### src/rtl/apb_mem_slave_if.sv
// APB bus bundle for apb_mem_slave.
// The PSTRB lane strobes exist only when APB_PSTRB_EN is defined.
interface apb_mem_slave_if #(
    parameter int ADDR_W = 8,
    parameter int DATA_W = 32
);
    logic              PSEL;
    logic              PENABLE;
    logic              PWRITE;
    logic [ADDR_W-1:0] PADDR;
    logic [DATA_W-1:0] PWDATA;
`ifdef APB_PSTRB_EN
    logic [DATA_W/8-1:0] PSTRB;
`endif
    logic [DATA_W-1:0] PRDATA;
    logic              PREADY;
    logic              PSLVERR;

`ifdef APB_PSTRB_EN
    modport master (output PSEL, PENABLE, PWRITE, PADDR, PWDATA, PSTRB,
                    input  PRDATA, PREADY, PSLVERR);
    modport slave  (input  PSEL, PENABLE, PWRITE, PADDR, PWDATA, PSTRB,
                    output PRDATA, PREADY, PSLVERR);
`else
    modport master (output PSEL, PENABLE, PWRITE, PADDR, PWDATA,
                    input  PRDATA, PREADY, PSLVERR);
    modport slave  (input  PSEL, PENABLE, PWRITE, PADDR, PWDATA,
                    output PRDATA, PREADY, PSLVERR);
`endif
endinterface

### src/rtl/apb_mem_slave.sv
// Parametrised APB3 memory slave with wait states, PSLVERR on out-of-range or
// misaligned addresses, and saturating transfer statistics.
// Optional feature macro: APB_PSTRB_EN (byte-lane write strobes).
module apb_mem_slave #(
    parameter int ADDR_W      = 8,
    parameter int DATA_W      = 32,
    parameter int DEPTH       = 32,
    parameter int WAIT_CYCLES = 0,
    parameter int CNT_W       = 16
) (
    input  logic             PCLK,
    input  logic             PRESET,
    apb_mem_slave_if.slave   bus,
    output logic [CNT_W-1:0] wr_count,
    output logic [CNT_W-1:0] rd_count,
    output logic [CNT_W-1:0] err_count
);
    localparam int NB    = DATA_W / 8;
    localparam int LSB   = $clog2(NB);
    localparam int IDX_W = (DEPTH > 1) ? $clog2(DEPTH) : 1;
    localparam logic [3:0]       WAIT_LAST = 4'(WAIT_CYCLES);
    localparam logic [CNT_W-1:0] CNT_MAX   = '1;

    typedef enum logic {IDLE, ACCESS} state_t;

    state_t            state;
    logic [3:0]        wait_cnt;
    logic [DATA_W-1:0] mem [DEPTH];

    logic [ADDR_W-1:0] idx;
    logic [IDX_W-1:0]  widx;
    logic              misalign;
    logic              err;
    logic              active;
    logic              ready;
    logic [NB-1:0]     strb;

    // Word index and range check; the extra bit keeps DEPTH == 2^ADDR_W representable.
    assign idx  = bus.PADDR >> LSB;
    assign widx = idx[IDX_W-1:0];

    generate
        if (LSB > 0) begin : g_lanes
            assign misalign = |bus.PADDR[LSB-1:0];
        end else begin : g_no_lanes
            assign misalign = 1'b0;
        end
    endgenerate

    assign err = ({1'b0, idx} >= (ADDR_W+1)'(DEPTH)) || misalign;

`ifdef APB_PSTRB_EN
    assign strb = bus.PSTRB;
`else
    assign strb = '1;
`endif

    // Ready is combinational from the registered wait counter so that zero
    // wait states complete in the first access cycle; held low during reset.
    assign active      = bus.PSEL & bus.PENABLE;
    assign ready       = active && (wait_cnt == WAIT_LAST) && !PRESET;
    assign bus.PREADY  = ready;
    assign bus.PSLVERR = ready & err;
    assign bus.PRDATA  = (ready && !bus.PWRITE && !err) ? mem[widx] : '0;

    function automatic logic [CNT_W-1:0] sat_inc(input logic [CNT_W-1:0] v);
        return (v == CNT_MAX) ? v : v + CNT_W'(1);
    endfunction

    // Access-phase state machine: count wait states, clear on completion or abort.
    always_ff @(posedge PCLK or posedge PRESET) begin
        if (PRESET) begin
            state    <= IDLE;
            wait_cnt <= '0;
        end else if (!active || ready) begin
            // Completion, idle, or a master that dropped PSEL/PENABLE early.
            state    <= IDLE;
            wait_cnt <= '0;
        end else begin
            state    <= ACCESS;
            wait_cnt <= wait_cnt + 4'd1;
        end
    end

    // Memory: reset to an index pattern, byte-lane write on an error-free completion.
    always_ff @(posedge PCLK or posedge PRESET) begin
        if (PRESET) begin
            for (int i = 0; i < DEPTH; i++) begin
                mem[i] <= DATA_W'(i);
            end
        end else if (ready && bus.PWRITE && !err) begin
            for (int k = 0; k < NB; k++) begin
                if (strb[k]) begin
                    mem[widx][k*8 +: 8] <= bus.PWDATA[k*8 +: 8];
                end
            end
        end
    end

    // Statistics: exactly one saturating counter bumps per completed transfer.
    always_ff @(posedge PCLK or posedge PRESET) begin
        if (PRESET) begin
            wr_count  <= '0;
            rd_count  <= '0;
            err_count <= '0;
        end else if (ready) begin
            if (err) begin
                err_count <= sat_inc(err_count);
            end else if (bus.PWRITE) begin
                wr_count <= sat_inc(wr_count);
            end else begin
                rd_count <= sat_inc(rd_count);
            end
        end
    end
endmodule

### src/flat_wrapper.sv
// flat-port wrapper written by rule: the top's interface ports become plain ports
module apb_mem_slave_flat 
#(
    parameter int ADDR_W      = 8,
    parameter int DATA_W      = 32,
    parameter int DEPTH       = 32,
    parameter int WAIT_CYCLES = 0,
    parameter int CNT_W       = 16
)
  (PCLK, PRESET, wr_count, rd_count, err_count, bus_PSEL, bus_PENABLE, bus_PWRITE, bus_PADDR, bus_PWDATA, bus_PRDATA, bus_PREADY, bus_PSLVERR);
  apb_mem_slave_if #(.ADDR_W(ADDR_W), .DATA_W(DATA_W)) bus_i ();
  input  logic PCLK;
  input  logic PRESET;
  output logic [CNT_W-1:0] wr_count;
  output logic [CNT_W-1:0] rd_count;
  output logic [CNT_W-1:0] err_count;
  input wire logic [$bits(bus_i.PSEL)-1:0] bus_PSEL;
  input wire logic [$bits(bus_i.PENABLE)-1:0] bus_PENABLE;
  input wire logic [$bits(bus_i.PWRITE)-1:0] bus_PWRITE;
  input wire logic [$bits(bus_i.PADDR)-1:0] bus_PADDR;
  input wire logic [$bits(bus_i.PWDATA)-1:0] bus_PWDATA;
  output wire logic [$bits(bus_i.PRDATA)-1:0] bus_PRDATA;
  output wire logic [$bits(bus_i.PREADY)-1:0] bus_PREADY;
  output wire logic [$bits(bus_i.PSLVERR)-1:0] bus_PSLVERR;
  assign bus_i.PSEL = bus_PSEL;
  assign bus_i.PENABLE = bus_PENABLE;
  assign bus_i.PWRITE = bus_PWRITE;
  assign bus_i.PADDR = bus_PADDR;
  assign bus_i.PWDATA = bus_PWDATA;
  assign bus_PRDATA = bus_i.PRDATA;
  assign bus_PREADY = bus_i.PREADY;
  assign bus_PSLVERR = bus_i.PSLVERR;
  apb_mem_slave #(.ADDR_W(ADDR_W), .DATA_W(DATA_W), .DEPTH(DEPTH), .WAIT_CYCLES(WAIT_CYCLES), .CNT_W(CNT_W)) u_core (.PCLK(PCLK), .PRESET(PRESET), .bus(bus_i), .wr_count(wr_count), .rd_count(rd_count), .err_count(err_count));
endmodule
### config.mk
export PLATFORM = ihp-sg13g2
export DESIGN_NAME = apb_mem_slave_flat
export DESIGN_NICKNAME = d
export VERILOG_FILES = /design/src/rtl/apb_mem_slave_if.sv /design/src/rtl/apb_mem_slave.sv /design/src/flat_wrapper.sv
export SDC_FILE = /design/constraint.sdc
export NUM_CORES = 2
export LEC_CHECK = 0
export BUFFER_PORTS_ARGS = -buffer_cell sg13g2_buf_2
export CORE_ASPECT_RATIO = 1.1
export CORE_MARGIN = 18
export CORE_UTILIZATION = 50
export CTS_BUF_LIST = sg13g2_buf_8
export DETAILED_ROUTE_END_ITERATION = 8
export GPL_TIMING_DRIVEN = 0
export HOLD_SLACK_MARGIN = 0.12
export PLACE_DENSITY = 0.72
export SLEW_MARGIN = 20
export SYNTH_ARGS = -nofsm -noshare
export SYNTH_HDL_FRONTEND = slang
export SYNTH_SLANG_ARGS = --single-unit
### constraint.sdc
create_clock -name PCLK -period 23.5 [get_ports PCLK]
set_input_delay 3.525 -clock PCLK [delete_from_list [all_inputs] [get_ports PCLK]]
set_output_delay 3.525 -clock PCLK [all_outputs]
set_load 0.005 [all_outputs]
**After elaboration in Yosys (flattened, before gate mapping)**

Index checks and enable logic that the tools add are counted.

- Add/subtract/negate cells: 4
- $lt $le $gt $ge: 3
- Eq/ne operators: 3
- Multiplexer cells: 20
- Bitwise operators: 8
- Reductions and logical operators: 18

Operator list:

| cell | number |
|---|---|
| $bwmux W1024 | 4 |
| $mux W1024 | 3 |
| $demux W32 S5 | 4 |
| $bmux W32 S5 | 1 |
| $mux W32 | 4 |
| $add A16 B1 Y16 const B | 3 |
| $eq A16 B16 Y1 const B | 3 |
| $mux W24 | 1 |
| $mux W16 | 1 |
| $ge A6 B6 Y1 const B | 2 |
| $mux W8 | 1 |
| $reduce_and A4 Y1 | 2 |
| $logic_and A1 B1 Y1 | 7 |
| $lt A6 B1 Y1 const B | 1 |
| $not A5 Y6 | 1 |
| $not A1 Y1 | 5 |
| $add A4 B1 Y4 const B | 1 |
| $logic_not A1 Y1 | 4 |
| $logic_not A4 Y1 | 1 |
| $mux W4 | 1 |
| $reduce_and A3 Y1 | 1 |
| $and A1 B1 Y1 | 2 |
| $logic_or A1 B1 Y1 | 2 |
| $reduce_or A2 Y1 | 1 |

- Flip-flop bits (word level): 1076
- Bits of input ports: 45
- Output and inout bits: 82
- Logic and storage cells: 92

**Logic depth before layout (Yosys ltp)**

- Word-level depth: 12
- Depth in mapped cells: 10

**Worst setup path after synthesis**

OpenSTA, ideal clock, no wires.

- Path type: input port to output port
- From: input port bus_PADDR[3]
- To: output port bus_PRDATA[28]
- Arrival time: 4.465 ns
- Slack: 15.510 ns
- Stages: 9
- Path through: buf_2 -> buf_4 -> buf_2 -> buf_2 -> mux2_1 -> nand2_1 -> nand4_1 -> nor4_1 -> nor2_1

- Cells in the longest elaborated chain, start to end: 5

Ends and longest elaborated chain:

| what | RTL line | source |
|---|---|---|
| start: declaration | flat_wrapper.sv:20 | `input wire logic [$bits(bus_i.PADDR)-1:0] bus_PADDR;` |
| $not A5 Y6 (not written as such) or $ge A6 B6 Y1 (tied branches) | apb_mem_slave.sv:64, apb_mem_slave.sv:50 |  |
| $bmux W32 S5 or $logic_or A1 B1 Y1 (tied branches) | apb_mem_slave.sv:64, apb_mem_slave.sv:50 |  |
| $mux W32 (not written as such) or $logic_not A1 Y1 (tied branches) | apb_mem_slave.sv:64 | `assign bus.PRDATA = (ready && !bus.PWRITE && !err) ? mem[widx] : '0;` |
| $mux W32 (not written as such) or $logic_and A1 B1 Y1 (tied branches) | apb_mem_slave.sv:64 |  |
| $mux W32 * | apb_mem_slave.sv:64 |  |
| end: declaration | flat_wrapper.sv:22 | `output wire logic [$bits(bus_i.PRDATA)-1:0] bus_PRDATA;` |

Every way passes the cells marked *; elsewhere a longest branch is shown, timed or not. The select of a mux whose other input is x is not followed.

**Worst setup path in the final report**

- From: input port bus_PADDR[4]
- To: output port bus_PRDATA[16]

Same word-level chain as after synthesis.

==> flow_metrics.env <==
export IMPL_ys_ff_latch=1076
export IMPL_fin_cells=5061
export IMPL_portBuffers=89
export IMPL_cts_resized=0
export IMPL_initial_core_util_pct=50.37
export IMPL_setup_viol_count_final=0
export IMPL_ir_drop_v=0.0005727
export IMPL_avgSynthCellArea_sq_um=22.91
export IMPL_overflow=0
export IMPL_synthCells=4199
export IMPL_crit_buf_inv=7
export IMPL_ys_seq_area_share_pct=54.79
export IMPL_critical_path_top_delay_family="buffers and inverters"
export IMPL_p_per_area_nw_per_um2=35.96
export IMPL_cts_tree="built"
export IMPL_drv_slew=0
export IMPL_swShare_pct=16.95
export IMPL_power_switching_uw=644.5
export IMPL_final_period_utilization_pct=40.85
export IMPL_synth_fp_nets=4244
export IMPL_combPwrFrac_pct=5.4
export IMPL_antenna_found_initial=4
export IMPL_htree_num_levels=5
export IMPL_dpl_hpwl_microns=240900
export IMPL_die_area_sq_um=225300
export IMPL_dp_slack_ns=14.07
export IMPL_netlist_area_leader_share_pct=54.79
export IMPL_cts_sinks=1076
export IMPL_crit_chain="buf_4, nor2b_1, buf_2, buf_2, buf_1, buf_2, buf_1, nand3_1, nand4_1, nor4_1, nor2_1, buf_2"
export IMPL_finalCriticalPeriod_ns=9.600
export IMPL_slew_headroom_pct=69.79
export IMPL_clk_path_buf_depth=4
export IMPL_fmax_ghz=0.1042
export IMPL_slowest_delay_ns=0.62
export IMPL_num_io_pins=127
export IMPL_cap_violations=0
export IMPL_cp_max_fo=8
export IMPL_crit_path_end_kind="output pin"
export IMPL_path_common_cell="buf_2"
export IMPL_synthTopCellsByArea="dfrbpq_1 55%, mux2_1 26%, nand3_1 4.1%"
export IMPL_arrival_ns=6.07
export IMPL_drtIter0Drc=4947
export IMPL_fin_util_pct=55.35
export IMPL_synth_distinct_cells=34
export IMPL_place_congestion=0.5499
export IMPL_grt_usage_pct=17.44
export IMPL_drive_gt1_share_pct=11.13
export IMPL_dr_pass1_iters=5
export IMPL_vias=41810
export IMPL_drc=0
export IMPL_layout_common_cells="1372 x mux2_1, 1076 x dfrbpq_1, 788 x buf_1, 436 x nand3_1, 243 x nand2_1"
export IMPL_holdCritStartpoint="u_core.mem[803]"
export IMPL_first_global_vias=39780
export IMPL_cts_root_buf="buf_8"
export IMPL_post_drt_wl_per_cell_microns=61.77
export IMPL_power_mw=3.802
export IMPL_dieHeight_microns=496.1
export IMPL_hold_class="flip-flop to flip-flop"
export IMPL_rsz0062_at_grt="false"
export IMPL_violations="fanout limit"
export IMPL_fin_nets=5089
export IMPL_tightest_slew_ns=0.7574
export IMPL_setup_ws_ns=13.90
export IMPL_vias_per_cell=8.261
export IMPL_num_rows=121
export IMPL_finalHoldViolCount=0
export IMPL_clock_latency_ns=0.48
export IMPL_hold_buffers=0
export IMPL_dp_cells=4858
export IMPL_grt_pass1_wl_microns=412000
export IMPL_finalClockSkew_ns=0.02440
export IMPL_synthToLayoutAreaGrowth_pct=9.894
export IMPL_p_int_mw=3.151
export IMPL_p_leak_nw=6090
export IMPL_p_clk_share_pct=28.7
export IMPL_yosys_warnings=1
export IMPL_antenna_left=0
export IMPL_drt_total_wl_microns=312600
export IMPL_fanout_violations=2
export IMPL_start_kind="input pin"
export IMPL_crit_required_ns=19.98
export IMPL_mostFrequentLayoutCell="mux2_1"
export IMPL_post_cts_setup_buffers=0
export IMPL_outcome="finished, violations left"
export IMPL_worstSetupPathType="input pin to output pin"
export IMPL_synth_area_sq_um=96210
export IMPL_reg2reg_from="u_core.wait_cnt[1]"
export IMPL_yosys_area_top_type="dfrbpq_1"
export IMPL_startpoint="bus_PADDR[4]"
export IMPL_cts_buffers=184
export IMPL_taps=0
export IMPL_grt_max_degree=17
export IMPL_crit_slowest_cell="buf_1"
export IMPL_core_area_sq_um=191000
export IMPL_power_frac_seq_pct=65.8
export IMPL_tns_ns=0
export IMPL_die_x_microns=454.2
export IMPL_clk_pin_slew_ns=0.03
-- cells in the mapped netlist, drive strengths merged --
library cell  number
mux2            1372
dfrbpq          1076
buf              491
nand3            436
nand2            243
nand4            203
o21ai            128
nor2              45
nor4              35
nand2b            34
xnor2             27
a21oi             16
inv               15
and2              13
nor2b             12
nor3              11
or2               11
and4               9
xor2               8
and3               4
a21o               3
or4                3
or3                2
a22oi              1
nand3b             1
-- cell families (layout without fill, tap and decap cells) --
logic type / Yosys count / count (layout) / share of synthesized area, %
buffers and inverters: 506 / 1358 / 7.340
XOR/XNOR: 35 / 35 / 0.5280
flip-flops: 1076 / 1076 / 54.79
multiplexers: 1372 / 1372 / 25.87
other: 0 / 10 / 0
AO/OA/AOI/OAI: 148 / 148 / 1.414
AND/OR/NAND/NOR: 1062 / 1062 / 10.06
-- power groups by stage --
stage                     Combinational [mW]  Sequential (mW)  Clock [mW]
after floorplan                       0.0923             2.67           0
after global placement                 0.167             2.72           0
after detailed placement               0.196             2.53           0
after CTS                              0.197             2.50        1.07
after global routing                   0.208             2.50        1.14
final                                  0.207             2.50        1.09
-- routing by layer --
layer	GRT usage (%)	routed length [microns]	vias to the layer above
Metal1	-	-	17560
Metal2	38.16	128700	20370
Metal3	26.53	130700	3399
Metal4	5.559	44730	474
Metal5	1.148	8491	-
-- worst min-delay path: cells and delay by family, from the launching register on --
family          cells  cell delay, ns
flops               1            0.18
simple gates        1            0.04
compound gates      1            0.04
-- layout make-up --
cell class,count,area [sq um]
diodes,10,54.43
clock inverters,2,14.52
repair buffers,659,4944
flip-flops and latches,1076,52710
multi-input cells,2617,36440
clock buffers,191,4505
plain buffers,491,6978
inverters,15,83.46
fillers,9618,85270
-- registers in the layout (all words and copies together), names as in the netlist --
name              count
u_core.mem         1024
u_core.err_count     16
u_core.rd_count      16
u_core.wr_count      16
u_core.wait_cnt       4
-- metrics by stage --
stage / area [sq um] / hold WS, ns
final: 105700 / 0.2870
after global routing: 105700 / 0.2958
after CTS: 105700 / 0.2844
after detailed placement: 101200 / 0.2757
after global placement: 97020 / 0.2696
after floorplan: 96210 / 0.2603
-- final timing paths --
path	to	slack (ns)	cells after the start
min	u_core.mem[803]	0.29	2
max in group asynchronous	u_core.mem[16]	18.57	7
min reg2reg	u_core.mem[803]	0.29	2
max	bus_PRDATA[16]	13.90	12
max reg2reg	u_core.mem[789]	20.47	14
min in group asynchronous	u_core.mem[774]	3.87	4
No activity file was read; power rests on OpenSTA's default activity.
